==> src/rtl/alu_cmd_sequencer_pkg.sv <==
// alu_cmd_sequencer_pkg: state encoding, default error byte and byte-count helper
package alu_cmd_sequencer_pkg;
   localparam logic [2:0] ST_IDLE = 3'd0;
   localparam logic [2:0] ST_ISSUE = 3'd1;
   localparam logic [2:0] ST_WAIT = 3'd2;
   localparam logic [2:0] ST_SEND = 3'd3;
   localparam logic [2:0] ST_ERRS = 3'd4;
   typedef enum logic [2:0] {
      IDLE = ST_IDLE,
      ISSUE = ST_ISSUE,
      WAIT = ST_WAIT,
      SEND = ST_SEND,
      ERRS = ST_ERRS
   } state_t;
   localparam logic [7:0] ERR_CODE_DEF = 8'hEE;
   function automatic int nbytes(input int w);
      return (w + 7) / 8;
   endfunction
endpackage

==> src/rtl/alu_cmd_sequencer_result_byte_serializer.sv <==
// alu_cmd_sequencer_result_byte_serializer: holds a captured result and streams it LSB byte first
module alu_cmd_sequencer_result_byte_serializer
   import alu_cmd_sequencer_pkg::*;
#(
   parameter int W = 16
) (
   input  logic         clk,
   input  logic         rst_n,
   input  logic         load,
   input  logic [W-1:0] result,
   input  logic         ready,
   output logic         valid,
   output logic [7:0]   data,
   output logic         last
);
   localparam int NB = nbytes(W);
   localparam int IW = NB > 1 ? $clog2(NB) : 1;
   localparam int PW = 8 * NB;
   logic [PW-1:0] res_q;
   logic [IW-1:0] idx_q;
   logic          busy_q;
   assign valid = busy_q;
   assign last = busy_q & ready & (idx_q == IW'(NB - 1));
   // zero-extended register keeps bits beyond W at 0 in the last byte
   assign data = 8'(res_q >> {idx_q, 3'b000});
   always_ff @(posedge clk or negedge rst_n)
      if (!rst_n) begin
         res_q <= '0;
         idx_q <= '0;
         busy_q <= 1'b0;
      end else if (load) begin
         res_q <= PW'(result);
         idx_q <= '0;
         busy_q <= 1'b1;
      end else if (busy_q & ready) begin
         idx_q <= idx_q + 1'b1;
         busy_q <= ~last;
      end
endmodule

==> src/rtl/alu_cmd_sequencer.sv <==
// alu_cmd_sequencer: issues one command to the ALU, waits for its flag and streams the result bytes
module alu_cmd_sequencer
   import alu_cmd_sequencer_pkg::*;
#(
   parameter int         IN_DATA_WIDTH = 16,
   parameter int         OUT_DATA_WIDTH = 16,
   parameter int         FUNC_WIDTH = 4,
   parameter int         TIMEOUT = 15,
   parameter logic [7:0] ERR_CODE = ERR_CODE_DEF
) (
   input  logic                      CLK,
   input  logic                      RST,
   input  logic                      CMD_VALID,
   output logic                      CMD_READY,
   input  logic [FUNC_WIDTH-1:0]     CMD_FUNC,
   input  logic [IN_DATA_WIDTH-1:0]  CMD_A,
   input  logic [IN_DATA_WIDTH-1:0]  CMD_B,
   output logic [IN_DATA_WIDTH-1:0]  ALU_A,
   output logic [IN_DATA_WIDTH-1:0]  ALU_B,
   output logic [FUNC_WIDTH-1:0]     ALU_FUNC,
   output logic                      ALU_EN,
   input  logic [OUT_DATA_WIDTH-1:0] ALU_OUT,
   input  logic                      ALU_OUT_VALID,
   output logic [7:0]                TX_DATA,
   output logic                      TX_VALID,
   input  logic                      TX_READY,
   output logic                      DONE,
   output logic                      ERR
);
   localparam int CW = $clog2(TIMEOUT + 1);
   state_t        state_q, state_d;
   logic [CW-1:0] cnt_q;
   logic          rdy_q, done_q, err_q, accept, timeout;
   logic          ser_valid, ser_last;
   logic [7:0]    ser_data;
   assign accept = CMD_VALID & rdy_q;
   assign timeout = cnt_q == CW'(TIMEOUT - 1);
   always_ff @(posedge CLK or negedge RST)
      if (!RST) state_q <= IDLE;
      else state_q <= state_d;
   // a flag seen in ISSUE is stale, so only WAIT looks at ALU_OUT_VALID
   always_comb begin
      state_d = state_q;
      case (state_q)
         IDLE:    state_d = accept ? ISSUE : IDLE;
         ISSUE:   state_d = WAIT;
         WAIT:    state_d = ALU_OUT_VALID ? SEND : timeout ? ERRS : WAIT;
         SEND:    state_d = ser_last ? IDLE : SEND;
         ERRS:    state_d = TX_READY ? IDLE : ERRS;
         default: state_d = IDLE;
      endcase
   end
   always_ff @(posedge CLK or negedge RST)
      if (!RST) begin
         cnt_q <= '0;
         rdy_q <= 1'b0;
         done_q <= 1'b0;
         err_q <= 1'b0;
         ALU_A <= '0;
         ALU_B <= '0;
         ALU_FUNC <= '0;
      end else begin
         cnt_q <= state_q != WAIT ? '0 : &cnt_q ? cnt_q : cnt_q + 1'b1;
         rdy_q <= state_d == IDLE;
         done_q <= state_q == SEND && ser_last;
         err_q <= state_q == ERRS && TX_READY;
         if (accept) begin
            ALU_A <= CMD_A;
            ALU_B <= CMD_B;
            ALU_FUNC <= CMD_FUNC;
         end
      end
   alu_cmd_sequencer_result_byte_serializer #(.W(OUT_DATA_WIDTH)) u_ser (
      .clk   (CLK),
      .rst_n (RST),
      .load  (state_q == WAIT && ALU_OUT_VALID),
      .result(ALU_OUT),
      .ready (TX_READY),
      .valid (ser_valid),
      .data  (ser_data),
      .last  (ser_last)
   );
   assign CMD_READY = rdy_q;
   assign ALU_EN = state_q == ISSUE;
   assign TX_VALID = ser_valid | (state_q == ERRS);
   assign TX_DATA = state_q == ERRS ? ERR_CODE : ser_data;
   assign DONE = done_q;
   assign ERR = err_q;
endmodule

==> config.mk <==
export PLATFORM = asap7
export DESIGN_NAME = alu_cmd_sequencer
export DESIGN_NICKNAME = d
export VERILOG_FILES = /design/src/rtl/alu_cmd_sequencer_pkg.sv /design/src/rtl/alu_cmd_sequencer_result_byte_serializer.sv /design/src/rtl/alu_cmd_sequencer.sv
export SDC_FILE = /design/constraint.sdc
export NUM_CORES = 1
export LEC_CHECK = 0
export BUFFER_PORTS_ARGS = -buffer_cell BUFx3_ASAP7_75t_R
export CORE_AREA = 1.5 1.5 10.8 11.9
export CORNER = BC
export CTS_CLUSTER_SIZE = 16
export DETAILED_ROUTE_END_ITERATION = 12
export DIE_AREA = 0 0 12.3 13.4
export GPL_ROUTABILITY_DRIVEN = 0
export PLACE_DENSITY = 0.82
export SYNTH_ARGS = -nofsm -noshare
export SYNTH_HDL_FRONTEND = slang
export SYNTH_SLANG_ARGS = --single-unit
==> constraint.sdc <==
# times in ps, capacitances in fF
create_clock -name CLK -period 140 [get_ports CLK]
set_input_delay 28 -clock CLK [delete_from_list [all_inputs] [get_ports CLK]]
set_output_delay 28 -clock CLK [all_outputs]
set_load 1 [all_outputs]
# Word level (Yosys, flattened, before mapping)
# Index checks and enable logic that the tools add are counted.
# op_classes
add_sub_neg	2
n_eq_ne	7
n_shift	1
muxes	13
n_bitwise	5
n_reduce_logical	7
# op_table
operator	n
$shr A16 B4 Y8	1
$pmux W3 S5	1
$mux W3	3
$mux W4	2
$mux W8	1
$eq A3 B2 Y1 const B	2
$logic_not A3 Y1	2
$mux W1	5
$add A4 B1 Y4 const B	1
$eq A4 B4 Y1 const B	1
$reduce_and A4 Y1	1
$and A1 B1 Y1	3
$eq A3 B1 Y1 const B	1
$eq A3 B3 Y1 const B	1
$logic_and A1 B1 Y1	3
$ne A3 B2 Y1 const B	1
$mux W2	1
$ne A2 B2 Y1 const B	1
$reduce_bool A2 Y1	1
$add A1 B1 Y1 const B	1
$not A1 Y1	1
$or A1 B1 Y1	1
# word_totals
reg_bits	64
inputBits	57
out_inout_bits	49
elab_cells	46

# Depth between registers and ports, before layout
# Gate-level depths: netlist (run 1).
# depth
word_depth	5
depth_mapped	6
depth_no_buf	4

# By module
# Synthesis (run 1) repeated with hierarchy kept, for this count alone.
# unflattened
hier_cells	300
area_unflattened_um2	43.959
# by_module_without_submodules
mod	instances	cells_per_inst	area_per_inst_um2	seq_area_each_um2
alu_cmd_sequencer	1	213	30.720	17.438
alu_cmd_sequencer_result_byte_serializer	1	87	13.239	6.823

# Worst setup path before layout (run 1)
# Ideal clock, no wire load.
# synth_timing
kind	register to register
startpoint	register state_q[1]
endpoint	register u_ser.res_q[0]
arrival_ps	143.8
setup_slack_ps	-18.4
path_stages_with_launch	6
path_buffers	2
synth_period_minus_slack_ps	158.4
cell_sequence	DFFASRHQNx1 -> INVx2 -> AND4x1 -> BUFx6f -> BUFx6f -> AO21x2
# synth_via
elab_chain_cells	2
# synth_rtl
element	line_no	source
from (decl)	alu_cmd_sequencer.sv:31	state_t state_q, state_d;
from (signal assigned)	alu_cmd_sequencer.sv:40	else state_q <= state_d;
$eq A3 B2 Y1	alu_cmd_sequencer.sv:76	.load (state_q == WAIT && ALU_OUT_VALID),
$logic_and A1 B1 Y1	alu_cmd_sequencer.sv:76	
to (signal assigned)	alu_cmd_sequencer_result_byte_serializer.sv:32	res_q <= PW'(result);
to (decl)	alu_cmd_sequencer_result_byte_serializer.sv:19	logic [PW-1:0] res_q;
# No other way between the ends.
# A chain may end at the register's enable or synchronous reset.

# Worst setup path in the final report (run 1)
# layout_timing
startpoint	register u_ser.idx_q
endpoint	output TX_DATA[1]
# layout_via
elab_chain_cells	2
# layout_rtl
element	line_no	source
from (decl)	alu_cmd_sequencer_result_byte_serializer.sv:20	logic [IW-1:0] idx_q;
from (signal assigned)	alu_cmd_sequencer_result_byte_serializer.sv:36	idx_q <= idx_q + 1'b1;
$shr A16 B4 Y8	alu_cmd_sequencer_result_byte_serializer.sv:25	assign data = 8'(res_q >> {idx_q, 3'b000});
$mux W8	alu_cmd_sequencer.sv:86	assign TX_DATA = state_q == ERRS ? ERR_CODE : ser_data;
to (decl)	alu_cmd_sequencer.sv:24	output logic [7:0] TX_DATA,
# No other way between the ends.

==> results of run 1 <==
-- cell families (layout without fill, tap and decap cells) --
group / Yosys count / in the layout
simple gates: 90 / 90
compound gates: 73 / 73
flops: 64 / 64
buf+inv: 64 / 319
other cells: 1 / 64
-- final cells by class --
class / instances / share of cell area [%]
Clock buffer: 14 / 1.78
Inverter: 51 / 3.20
Timing Repair Buffer: 252 / 31.5
Clock inverter: 2 / 0.203
Tap cell: 76 / 3.08
Sequential cell: 64 / 33.7
Tie cell: 64 / 3.89
Multi-Input combinational cell: 163 / 22.6
-- stage by stage --
stage	area (sq um)	hold WS [ps]	worst slack [ps]	TNS [ps]
after floorplan	45.9	11.1	-17.2	-294
after global placement	59.3	31.1	-12.0	-237
after detailed placement	59.3	30.9	-13.3	-272
after CTS	70.5	0.402	-63.2	-1145
after global routing	71.9	-0.235	-74.5	-2037
final	71.9	3.56	-65.6	-1435
-- critical path: cells and delay by family (launching register included) --
family | cells | cell delay [ps]
AOI/OAI and AO/OA | 1 | 17
buffers and inverters | 2 | 34
DFF | 1 | 56
and+or+nand+nor | 2 | 24
-- power by group --
group / switching (uW) / total [uW] / internal (uW)
logic: 971 / 2520 / 1550
registers: 231 / 1340 / 1110
clock network: 241 / 440 / 199
total: 1440 / 4310 / 2860
-- sequential cells by signal (all words and copies together), names as in the netlist --
name / count
ALU_A: 16
ALU_B: 16
ALU_FUNC: 4
CMD_READY: 1
DONE: 1
ERR: 1
cnt_q: 4
state_q: 3
u_ser.idx_q: 1
u_ser.res_q: 16
u_ser.valid: 1
-- cells in the mapped netlist, drive strengths merged --
| library cell | n | area (sq um) |
|---|---|---|
| AND4 | 1 | 0.102 |
| AOI21 | 2 | 0.233 |
| AO22 | 1 | 0.131 |
| OAI22 | 1 | 0.146 |
| OR4 | 1 | 0.102 |
| INV | 51 | 2.26 |
| OA31 | 1 | 0.219 |
| AOI211 | 1 | 0.175 |
| NAND2 | 12 | 1.11 |
| BUF | 13 | 1.40 |
| OR3 | 7 | 0.627 |
| OA211 | 4 | 0.467 |
| OA21 | 2 | 0.204 |
| AND3 | 4 | 0.350 |
| AND2 | 13 | 1.20 |
| AO32 | 1 | 0.117 |
| NOR2 | 51 | 4.46 |
| TIEHI | 1 | 0.0437 |
| OR2 | 1 | 0.0875 |
| OAI21 | 2 | 0.233 |
| DFFASRHQN | 64 | 24.3 |
| AO21 | 58 | 5.22 |
-- repair_timing --
item / 4_1_cts / 5_1_grt
resized for setup: 30 / 14
endpoints found under the hold margin: 67 / 7
setup buffers: 46 / 9
pin swaps: 15 / 9
cloned: 3 / 0
endpoints found under the setup margin: 75 / 75
hold buffers: 54 / 6
-- per-layer routing --
metal | part of all wire [%] | routed length [microns] | GRT usage [%]
M7 | 0 | 0 | 0
M6 | 0 | 0 | 0
M5 | 3.8 | 45 | 2.80
M4 | 12 | 148 | 3.60
M3 | 51 | 606 | 18.4
M2 | 33 | 398 | 18.2
-- path summary, 6_finish.rpt --
check | from | end | slack, ps | cells past startpoint
hold reg to reg | u_ser.res_q[8] | u_ser.res_q[8] | 47 | 2
setup reg to reg | state_q[0] | CMD_READY | -44 | 9
min in group asynchronous | RST | ALU_A[13] | 13 | 4
setup / recovery | u_ser.idx_q | TX_DATA[1] | -66 | 5
max in group asynchronous | RST | u_ser.res_q[12] | 100 | 4
hold / removal | CMD_A[3] | ALU_A[3] | 4 | 3
==> out/qor.log, run 1 <==
[cts] clk slew on worst S/H paths 23 ps
[cells_and_area] number of nets in the layout 662
[logic_synthesis] sequential-to-total area share from yosys stat 56.2%
[logic_synthesis] post-synthesis simple-gate area fraction 18.6%
[sta] Setup WS post-layout -65.6 ps
[logic_synthesis] count of cell types in the netlist 30
[floorplan] row count 38
[cells_and_area] antenna cells 0
[cells_and_area] most used cells in the layout excluding fill and tap cells BUFx3 (170), BUFx2 (72), DFFASRHQNx1 (64), TIEHIx1 (64)
[logic_synthesis] number of warnings issued by yosys 1
[grt] maximum number of pins on one net before global-route repair 21
[drt] initial detailed-routing violation count 93
[cells_and_area] share of post-route cells with drive strength above 1 52.1%
[drt] total iterations of the first detailed-routing run 4
[setup_path] delay of the slowest cell on the worst path 56 ps
[min_path] class of the most critical hold timing path in -> reg
[sta] post-layout min period 206 ps
[drt] routed length per placed instance 1.75 microns
[run_status] run status finished, violations left
[cts] clk sinks 64
[logic_synthesis] Mean Syn Cell Area 0.148 sq um
[logic_synthesis] dominant combinational cell family by area after synthesis simple AND/OR/NAND/NOR gates
[sta] worst-case clock skew 3.51 ps
[sta] normalized max-slew margin 84.6%
[placed_design] cell total after placement 554
[cells_and_area] most common library cell in the layout ignoring fill and taps BUFx3
[drt] count of unresolved DRC violations after routing 0
[grt] wire length of the first global-routing pass 1.86 mm
[placed_design] hpwl dp 780 microns
[power_and_ir_drop] power per cell area 59900 mW/mm^2
[cells_and_area] Layout Cells excl Fill 686
[placed_design] total of buffers placed on input and output ports 105
[floorplan] initial core utilization 45.3%
[setup_path] ordered cell list for the critical path BUFx6f -> AND2x2 -> AO21x1 -> NAND2x1 -> BUFx3
[sta] final number of setup-violating endpoints 98
[setup_path] CP Data Required Time 112 ps
[drt] count of antenna-violating nets left after detailed routing 0
[floorplan] overall die area 165 sq um
[logic_synthesis] synthesized area 43.1 sq um
[logic_synthesis] count of state elements after synthesis 64
[drt] wire length reported by the detailed router 1.20 mm
[sta] unrepaired setup endpoints after global routing yes
[sta] Period Utilization, post-route 147%
[cts] CTS Root Cell BUFx2
[cts] total number of H-tree levels 3
[logic_synthesis] xor and xnor fraction of the mapped netlist area 0%
[setup_path] element type at the critical path end output port
[setup_path] Data arrival, critical path 178 ps
[floorplan] overall die height 13.4 microns
[floorplan] floorplan die width 12.3 microns
[setup_path] category of the most critical setup path reg -> out
[power_and_ir_drop] Peak supply drop 18.8 mV
[drt] count of vias placed by the detailed router 3864
[setup_path] sort of element at the start of the critical path flop
[setup_path] Max FO, Critical Path 5
[grt] overflow left after global routing 0
[power_and_ir_drop] P_leak 0.0389 uW
[cells_and_area] area occupied by multi-input gates 16.2 sq um
[cts] latest clock arrival within the worst-skew pair 46 ps
[cells_and_area] post-synthesis to final-layout area growth 66.7%
[sta] final hold viol count 0
[floorplan] area of the core region 95.3 sq um
[power_and_ir_drop] overall power of the completed layout 4310 uW
[logic_synthesis] cell count after synthesis 292
[cts] clock buffer count from CTS 9
[flow_run] max-cap viol count 0
[cells_and_area] Storage cell area 24.3 sq um
[cells_and_area] fillcell total 394
[floorplan] top-level port count 106
[logic_synthesis] fraction of the mapped netlist area in compound gates 16.6%
[logic_synthesis] adder-cell area share of the yosys netlist 0%
[drt] Vias/cell 5.63
[cts] Clock Path Buffers 2
[run_status] violations in the final reports setup timing
[sta] Pins Over Slew Limit 0
[grt] Global Route Usage Sum 8.82%
[sta] highest achievable clock rate 4.86 GHz
[cts] clock tree from TritonCTS built
[grt] vias in the first global route 3802
[cells_and_area] Core Util, Final 75.5%
[sta] transition time at the pin with the least slew margin 49.3 ps
[setup_path] slowest stage cell, crit path DFFASRHQNx1
(Power assumes the default switching activity.)
==> inputs of run 2 (changes only) <==
--- a/config.mk
+++ b/config.mk
@@ -6,13 +6,13 @@
 export NUM_CORES = 1
 export LEC_CHECK = 0
 export BUFFER_PORTS_ARGS = -buffer_cell BUFx3_ASAP7_75t_R
-export CORE_AREA = 1.5 1.5 10.8 11.9
+export CORE_AREA = 1.5 1.5 11.2 11.4
 export CORNER = BC
 export CTS_CLUSTER_SIZE = 16
 export DETAILED_ROUTE_END_ITERATION = 12
-export DIE_AREA = 0 0 12.3 13.4
+export DIE_AREA = 0 0 12.7 12.9
 export GPL_ROUTABILITY_DRIVEN = 0
-export PLACE_DENSITY = 0.82
+export PLACE_DENSITY = 0.83
 export SYNTH_ARGS = -nofsm -noshare
 export SYNTH_HDL_FRONTEND = slang
 export SYNTH_SLANG_ARGS = --single-unit
==> out/qor.log, run 2 (synthesis gave the netlist of run 1 again) <==
[run_status] run status finished, violations left [unchanged]
[run_status] violations in the final reports setup timing [unchanged]
[setup_path] sort of element at the start of the critical path flop [unchanged]
[power_and_ir_drop] P_leak 0.0374 uW [was 0.0389 uW]
[sta] unrepaired setup endpoints after global routing yes [unchanged]
[power_and_ir_drop] Peak supply drop 16.8 mV [was 18.8 mV]
[sta] worst-case clock skew 3.81 ps [was 3.51 ps]
[power_and_ir_drop] part of the power in registers 31.8% [was 31.2%]
[cts] clock tree from TritonCTS built [unchanged]
[cts] clock buffer count from CTS 9 [unchanged]
[setup_path] CP delay by family, top flip-flops [unchanged]
[setup_path] WP depth 5 [unchanged]
[sta] highest achievable clock rate 5.12 GHz [was 4.86 GHz]
[drt] Vias/cell 5.65 [was 5.63]
[grt] maximum number of pins on one net before global-route repair 21 [unchanged]
[sta] post-layout min period 195 ps [was 206 ps]
[cells_and_area] antenna cells 0 [unchanged]
[floorplan] area of the core region 94.0 sq um [was 95.3 sq um]
[setup_path] count of cells along the worst register-to-register path 7 [was 9]
[sta] Setup WS post-layout -55.4 ps [was -65.6 ps]
[cts] Clock Path Buffers 2 [unchanged]
[placed_design] cell total after placement 548 [was 554]
[setup_path] delay of the slowest cell on the worst path 45 ps [was 56 ps]
[floorplan] overall die area 164 sq um [was 165 sq um]
[setup_path] slowest stage cell, crit path DFFASRHQNx1 [unchanged]
[sta] sum of negative setup slack -1153 ps [was -1435 ps]
[cts] clk sinks 64 [unchanged]
[sta] Period Utilization, post-route 140% [was 147%]
[cells_and_area] top flop regs ALU_A (16), ALU_B (16), u_ser.res_q (16) [unchanged]
[floorplan] top-level port count 106 [unchanged]
[grt] overflow left after global routing 0 [unchanged]
[power_and_ir_drop] combinational share of power 57.5% [was 58.6%]
[cells_and_area] final instance area 70.4 sq um [was 71.9 sq um]
[drt] count of vias placed by the detailed router 3794 [was 3864]
[cts] total number of H-tree levels 3 [unchanged]
[power_and_ir_drop] power per cell area 59300 mW/mm^2 [was 59900 mW/mm^2]
[cts] CTS Root Cell BUFx2 [unchanged]
[drt] wire length reported by the detailed router 1.15 mm [was 1.20 mm]
[drt] count of unresolved DRC violations after routing 0 [unchanged]
[cells_and_area] Core Util, Final 74.9% [was 75.5%]
[cells_and_area] share of post-route cells with drive strength above 1 51.3% [was 52.1%]
[cells_and_area] number of nets in the layout 653 [was 662]
[setup_path] CP Data Required Time 112 ps [about the same]
[placed_design] hpwl dp 728 microns [was 780 microns]
[cells_and_area] most used cells in the layout excluding fill and tap cells BUFx3 (167), BUFx2 (70), DFFASRHQNx1 (64), TIEHIx1 (64), AO21x1 (48) [was BUFx3 (170), BUFx2 (72), DFFASRHQNx1 (64), TIEHIx1 (64)]
[placed_design] total of buffers placed on input and output ports 105 [unchanged]
[power_and_ir_drop] share of power burned in the clock network 10.6% [was 10.2%]
[power_and_ir_drop] net switching power 1420 uW [was 1440 uW]
[cts] clk slew on worst S/H paths 25 ps [was 23 ps]
[drt] count of antenna-violating nets left after detailed routing 0 [unchanged]
[grt] wire length of the first global-routing pass 1.82 mm [was 1.86 mm]
[sta] normalized max-slew margin 83.3% [was 84.6%]
[drt] routed length per placed instance 1.71 microns [was 1.75 microns]
[sta] Pins Over Slew Limit 0 [unchanged]
[power_and_ir_drop] internal power 2750 uW [was 2860 uW]
[setup_path] Data arrival, critical path 167 ps [was 178 ps]
[cells_and_area] Layout Cells excl Fill 672 [was 686]
[flow_run] max-cap viol count 0 [unchanged]
[floorplan] initial core utilization 45.9% [was 45.3%]
[setup_path] critical path buffer and inverter count 2 [unchanged]
[setup_path] ordered cell list for the critical path BUFx6f -> AND2x2 -> AO21x1 -> NAND2x1 -> BUFx3 [unchanged]
[drt] initial detailed-routing violation count 104 [was 93]
[cells_and_area] post-synthesis to final-layout area growth 63.1% [was 66.7%]
[setup_path] element type at the critical path end output port [unchanged]
[setup_path] Max FO, Critical Path 13 [was 5]
[power_and_ir_drop] overall power of the completed layout 4170 uW [was 4310 uW]
[sta] final number of setup-violating endpoints 73 [was 98]
[drt] total iterations of the first detailed-routing run 3 [was 4]
[sta] final hold viol count 0 [unchanged]
[sta] transition time at the pin with the least slew margin 53.4 ps [was 49.3 ps]
[floorplan] row count 36 [was 38]
[power_and_ir_drop] switching share of power 34.0% [was 33.5%]
[floorplan] overall die height 12.9 microns [was 13.4 microns]
[grt] vias in the first global route 3734 [was 3802]
[cts] latest clock arrival within the worst-skew pair 46 ps [about the same]
[min_path] class of the most critical hold timing path in -> reg [unchanged]
[setup_path] category of the most critical setup path reg -> out [unchanged]
[placed_design] post-detailed-placement cell area 58.9 sq um [was 59.3 sq um]
[cells_and_area] most common library cell in the layout ignoring fill and taps BUFx3 [unchanged]
[grt] Global Route Usage Sum 8.58% [was 8.82%]
[min_path] hold-critical path depth 3 [unchanged]
[floorplan] floorplan die width 12.7 microns [was 12.3 microns]
run 2: layer usage:
layer	vias to the layer above	global-route usage [%]	routed length, microns
M5	0	2.80	44
M6	0	0	0
M7	-	0	0
M2	2002	18.3	403
M1	1455	-	-
M4	52	2.87	140
M3	285	17.9	562
run 2: final timing paths:
check                                   to  slack, ps       startpoint
setup / recovery                TX_DATA[7]        -55      u_ser.idx_q
hold / removal              u_ser.res_q[8]          3       ALU_OUT[8]
setup reg to reg            u_ser.res_q[9]        -27       state_q[1]
hold reg to reg            u_ser.res_q[12]         48  u_ser.res_q[12]
max in group asynchronous      u_ser.idx_q         87              RST
min in group asynchronous   u_ser.res_q[8]          3              RST
run 2: final cells by class:
type / instances / area [sq um]
clock buffer: 11 / 1.06
clock inverter: 4 / 0.335
fill: 421 / 23.6
inverter: 51 / 2.32
multi-input combinational: 163 / 16.0
sequential: 64 / 24.3
tap: 72 / 2.10
tie: 64 / 2.80
timing repair buffer: 243 / 21.5
run 2: through the flow:
stage          hold slack (ps)  setup slack (ps)
5_1_grt                0.00186             -63.6
2_1_floorplan             11.1             -17.2
3_5_place_dp              33.6             -15.0
3_3_place_gp              33.6             -14.1
4_1_cts                  0.101             -55.5
6_report                  3.01             -55.4
run 2: what timing repair did:
action                                  4_1_cts  5_1_grt
endpoints found under the setup margin       70       96
gates resized for setup                      24       10
endpoints found under the hold margin        77        6
setup buffers                                42        5
pin swaps                                     4       13
gates cloned                                  3        1
hold buffers                                 55        6
run 2: tightest hold or removal path, stage by stage:
cell and delay [ps]:
BUFx3 10, AND2x4 12, AO21x1 12
run 2: power groups by stage:
stage | clock [uW] | sequential (uW) | combinational [uW]
global placement | 0 | 1360 | 1820
floorplan | 0 | 1360 | 1150
CTS | 443 | 1320 | 2340
global route | 467 | 1350 | 2500
finish | 444 | 1330 | 2400
detailed placement | 0 | 1360 | 1840
==> inputs of run 3 (changes only) <==
--- a/config.mk
+++ b/config.mk
@@ -6,13 +6,13 @@
 export NUM_CORES = 1
 export LEC_CHECK = 0
 export BUFFER_PORTS_ARGS = -buffer_cell BUFx3_ASAP7_75t_R
-export CORE_AREA = 1.5 1.5 11.2 11.4
+export CORE_AREA = 1.5 1.5 11 11.2
 export CORNER = BC
 export CTS_CLUSTER_SIZE = 16
 export DETAILED_ROUTE_END_ITERATION = 12
-export DIE_AREA = 0 0 12.7 12.9
+export DIE_AREA = 0 0 12.5 12.7
 export GPL_ROUTABILITY_DRIVEN = 0
-export PLACE_DENSITY = 0.83
+export PLACE_DENSITY = 0.82
 export SYNTH_ARGS = -nofsm -noshare
 export SYNTH_HDL_FRONTEND = slang
 export SYNTH_SLANG_ARGS = --single-unit
==> constraint.sdc (replaced) <==
# times in ps, capacitances in fF
create_clock -name CLK -period 190 [get_ports CLK]
set_input_delay 38 -clock CLK [delete_from_list [all_inputs] [get_ports CLK]]
set_output_delay 38 -clock CLK [all_outputs]
set_load 1 [all_outputs]
==> out/qor.log, run 3 (synthesis gave the netlist of run 1 again) <==
[cts] total number of H-tree levels 3 [unchanged]
[sta] Period Utilization, post-route 110%
[setup_path] slowest stage cell, crit path DFFASRHQNx1 [unchanged]
[drt] count of unresolved DRC violations after routing 0 [unchanged]
[cells_and_area] antenna cells 0 [unchanged]
[cells_and_area] post-synthesis to final-layout area growth 42.9% [was 63.1%]
[setup_path] delay of the slowest cell on the worst path 52 ps [was 45 ps]
[sta] final number of setup-violating endpoints 9 [was 73]
[cells_and_area] Core Util, Final 69.0% [was 74.9%]
[floorplan] top-level port count 106 [unchanged]
[power_and_ir_drop] share of power burned in the clock network 13.7% [was 10.6%]
[drt] count of vias placed by the detailed router 3281 [was 3794]
[cts] latest clock arrival within the worst-skew pair 44 ps [was 46 ps]
[grt] wire length of the first global-routing pass 1.45 mm [was 1.82 mm]
[grt] maximum number of pins on one net before global-route repair 47 [was 21]
[sta] transition time at the pin with the least slew margin 88.6 ps [was 53.4 ps]
[sta] worst-case clock skew 3.48 ps [was 3.81 ps]
[cells_and_area] most used cells in the layout excluding fill and tap cells BUFx3 (119), DFFASRHQNx1 (64), TIEHIx1 (64), NOR2x1 (51), AO21x1 (48) [was BUFx3 (167), BUFx2 (70), DFFASRHQNx1 (64), TIEHIx1 (64), AO21x1 (48)]
[sta] final hold viol count 0 [unchanged]
[sta] normalized max-slew margin 72.3% [was 83.3%]
[setup_path] CP delay by family, top flip-flops [unchanged]
[power_and_ir_drop] P_leak 0.0297 uW [was 0.0374 uW]
[floorplan] floorplan die width 12.5 microns [was 12.7 microns]
[floorplan] area of the core region 89.3 sq um [was 94.0 sq um]
[sta] unrepaired setup endpoints after global routing yes [unchanged]
[setup_path] category of the most critical setup path reg -> out [unchanged]
[cts] clock tree from TritonCTS built [unchanged]
[sta] Setup WS post-layout -18.7 ps [was -55.4 ps]
[sta] post-layout min period 209 ps
[power_and_ir_drop] net switching power 907 uW [was 1420 uW]
[placed_design] hpwl dp 715 microns [was 728 microns]
[grt] vias in the first global route 2961 [was 3734]
[cts] clk slew on worst S/H paths 22 ps [was 25 ps]
[power_and_ir_drop] combinational share of power 49.1% [was 57.5%]
[drt] M4 WL post-DR 105 microns [was 140 microns]
[drt] count of antenna-violating nets left after detailed routing 0 [unchanged]
[flow_run] max-cap viol count 0 [unchanged]
[setup_path] sort of element at the start of the critical path flop [unchanged]
[grt] Global Route Usage Sum 7.09% [was 8.58%]
[drt] Vias/cell 5.63 [was 5.65]
[cells_and_area] number of nets in the layout 565 [was 653]
[run_status] violations in the final reports setup timing [unchanged]
[drt] routed length on M2 362 microns [was 403 microns]
[placed_design] total of buffers placed on input and output ports 105 [unchanged]
[setup_path] Worst R2R Setup Slack 9 ps [was -27 ps]
[grt] overflow left after global routing 0 [unchanged]
[power_and_ir_drop] part of the power in registers 37.1% [was 31.8%]
[cts] Clock Path Buffers 2 [unchanged]
[floorplan] overall die height 12.7 microns [was 12.9 microns]
[setup_path] Data arrival, critical path 171 ps [was 167 ps]
[floorplan] overall die area 159 sq um [was 164 sq um]
[setup_path] Max FO, Critical Path 6 [was 13]
[cts] CTS Root Cell BUFx2 [unchanged]
[setup_path] ordered cell list for the critical path BUFx6f -> AND2x2 -> AO21x1 -> NAND2x1 -> BUFx3 [unchanged]
[power_and_ir_drop] internal power 1790 uW [was 2750 uW]
[sta] Pins Over Slew Limit 0 [unchanged]
[drt] routed length per placed instance 1.63 microns [was 1.71 microns]
[setup_path] element type at the critical path end output port [unchanged]
[drt] total iterations of the first detailed-routing run 3 [unchanged]
[cells_and_area] share of post-route cells with drive strength above 1 40.5% [was 51.3%]
[power_and_ir_drop] power per cell area 43800 mW/mm^2 [was 59300 mW/mm^2]
[power_and_ir_drop] switching share of power 33.6% [was 34.0%]
[cells_and_area] most common library cell in the layout ignoring fill and taps BUFx3 [unchanged]
[sta] highest achievable clock rate 4.79 GHz
[setup_path] CP Data Required Time 152 ps [was 112 ps]
[cts] clk sinks 64 [unchanged]
[placed_design] worst setup slack before clock tree synthesis 16.1 ps [was -15.0 ps]
[floorplan] initial core utilization 48.3% [was 45.9%]
[run_status] run status finished, violations left [unchanged]
[setup_path] critical path buffer and inverter count 2 [unchanged]
[floorplan] row count 35 [was 36]
[drt] M3 WL 432 microns [was 562 microns]
[cells_and_area] top flop regs ALU_A (16), ALU_B (16), u_ser.res_q (16) [unchanged]
[min_path] class of the most critical hold timing path in -> reg [unchanged]
[drt] wire length reported by the detailed router 953 microns [was 1.15 mm]
[drt] initial detailed-routing violation count 104 [unchanged]
[cts] clock buffer count from CTS 9 [unchanged]
[power_and_ir_drop] Peak supply drop 10.9 mV [was 16.8 mV]
==> run 3: cell type report <==
| cell class | instances | area, sq um |
|---|---|---|
| Inverter | 51 | 2.29 |
| Sequential cell | 64 | 24.3 |
| Clock inverter | 1 | 0.0729 |
| Fill cell | 470 | 27.6 |
| Multi-Input combinational cell | 163 | 15.2 |
| Tap cell | 70 | 2.04 |
| Timing Repair Buffer | 155 | 13.4 |
| Tie cell | 64 | 2.80 |
| Clock buffer | 15 | 1.62 |
==> run 3: layer usage <==
| metal | track usage [%] | vias up | share of wire (%) |
|---|---|---|---|
| M1 | - | 1280 | - |
| M2 | 16.2 | 1724 | 38 |
| M3 | 12.8 | 229 | 45 |
| M4 | 2.81 | 48 | 11 |
| M5 | 3.32 | 0 | 5.5 |
| M6 | 0 | 0 | 0 |
| M7 | 0 | - | 0 |
==> run 3: worst paths after layout <==
check                                  endpoint  depth (start not counted)   startpoint
worst max-delay path                 TX_DATA[1]                          5  u_ser.idx_q
worst min-delay path             u_ser.res_q[5]                          2   ALU_OUT[5]
worst max register to register  u_ser.res_q[10]                          5   state_q[0]
worst min register to register         cnt_q[3]                          1     cnt_q[3]
max in group asynchronous             CMD_READY                          3          RST
min in group asynchronous              ALU_A[3]                          2          RST
==> run 3: per-stage QoR <==
step	setup TNS (ps)	cells	instance area [sq um]	hold WS [ps]	total power (uW)
after CTS	-149	550	59.2	0.686	2680
after detailed placement	0	527	56.8	43.1	2280
after global placement	0	527	56.8	43.3	2260
after floorplan	0	355	45.9	21.1	1850
after global routing	-216	583	61.7	0.211	2800
final	-140	583	61.7	3.34	2700
==> run 3: power groups by stage <==
stage | clock (uW) | sequential (uW) | combinational [uW]
after floorplan | 0 | 1010 | 845
after global placement | 0 | 1030 | 1230
after detailed placement | 0 | 1030 | 1250
after CTS | 375 | 1000 | 1300
after global routing | 390 | 1020 | 1390
final | 370 | 1000 | 1330
==> run 3: timing repair <==
item,CTS,global route
endpoints found under the setup margin,10,10
endpoints found under the hold margin,23,29
setup buffers,6,4
hold buffers,2,29
gates resized for setup,3,1
pin swaps,0,1
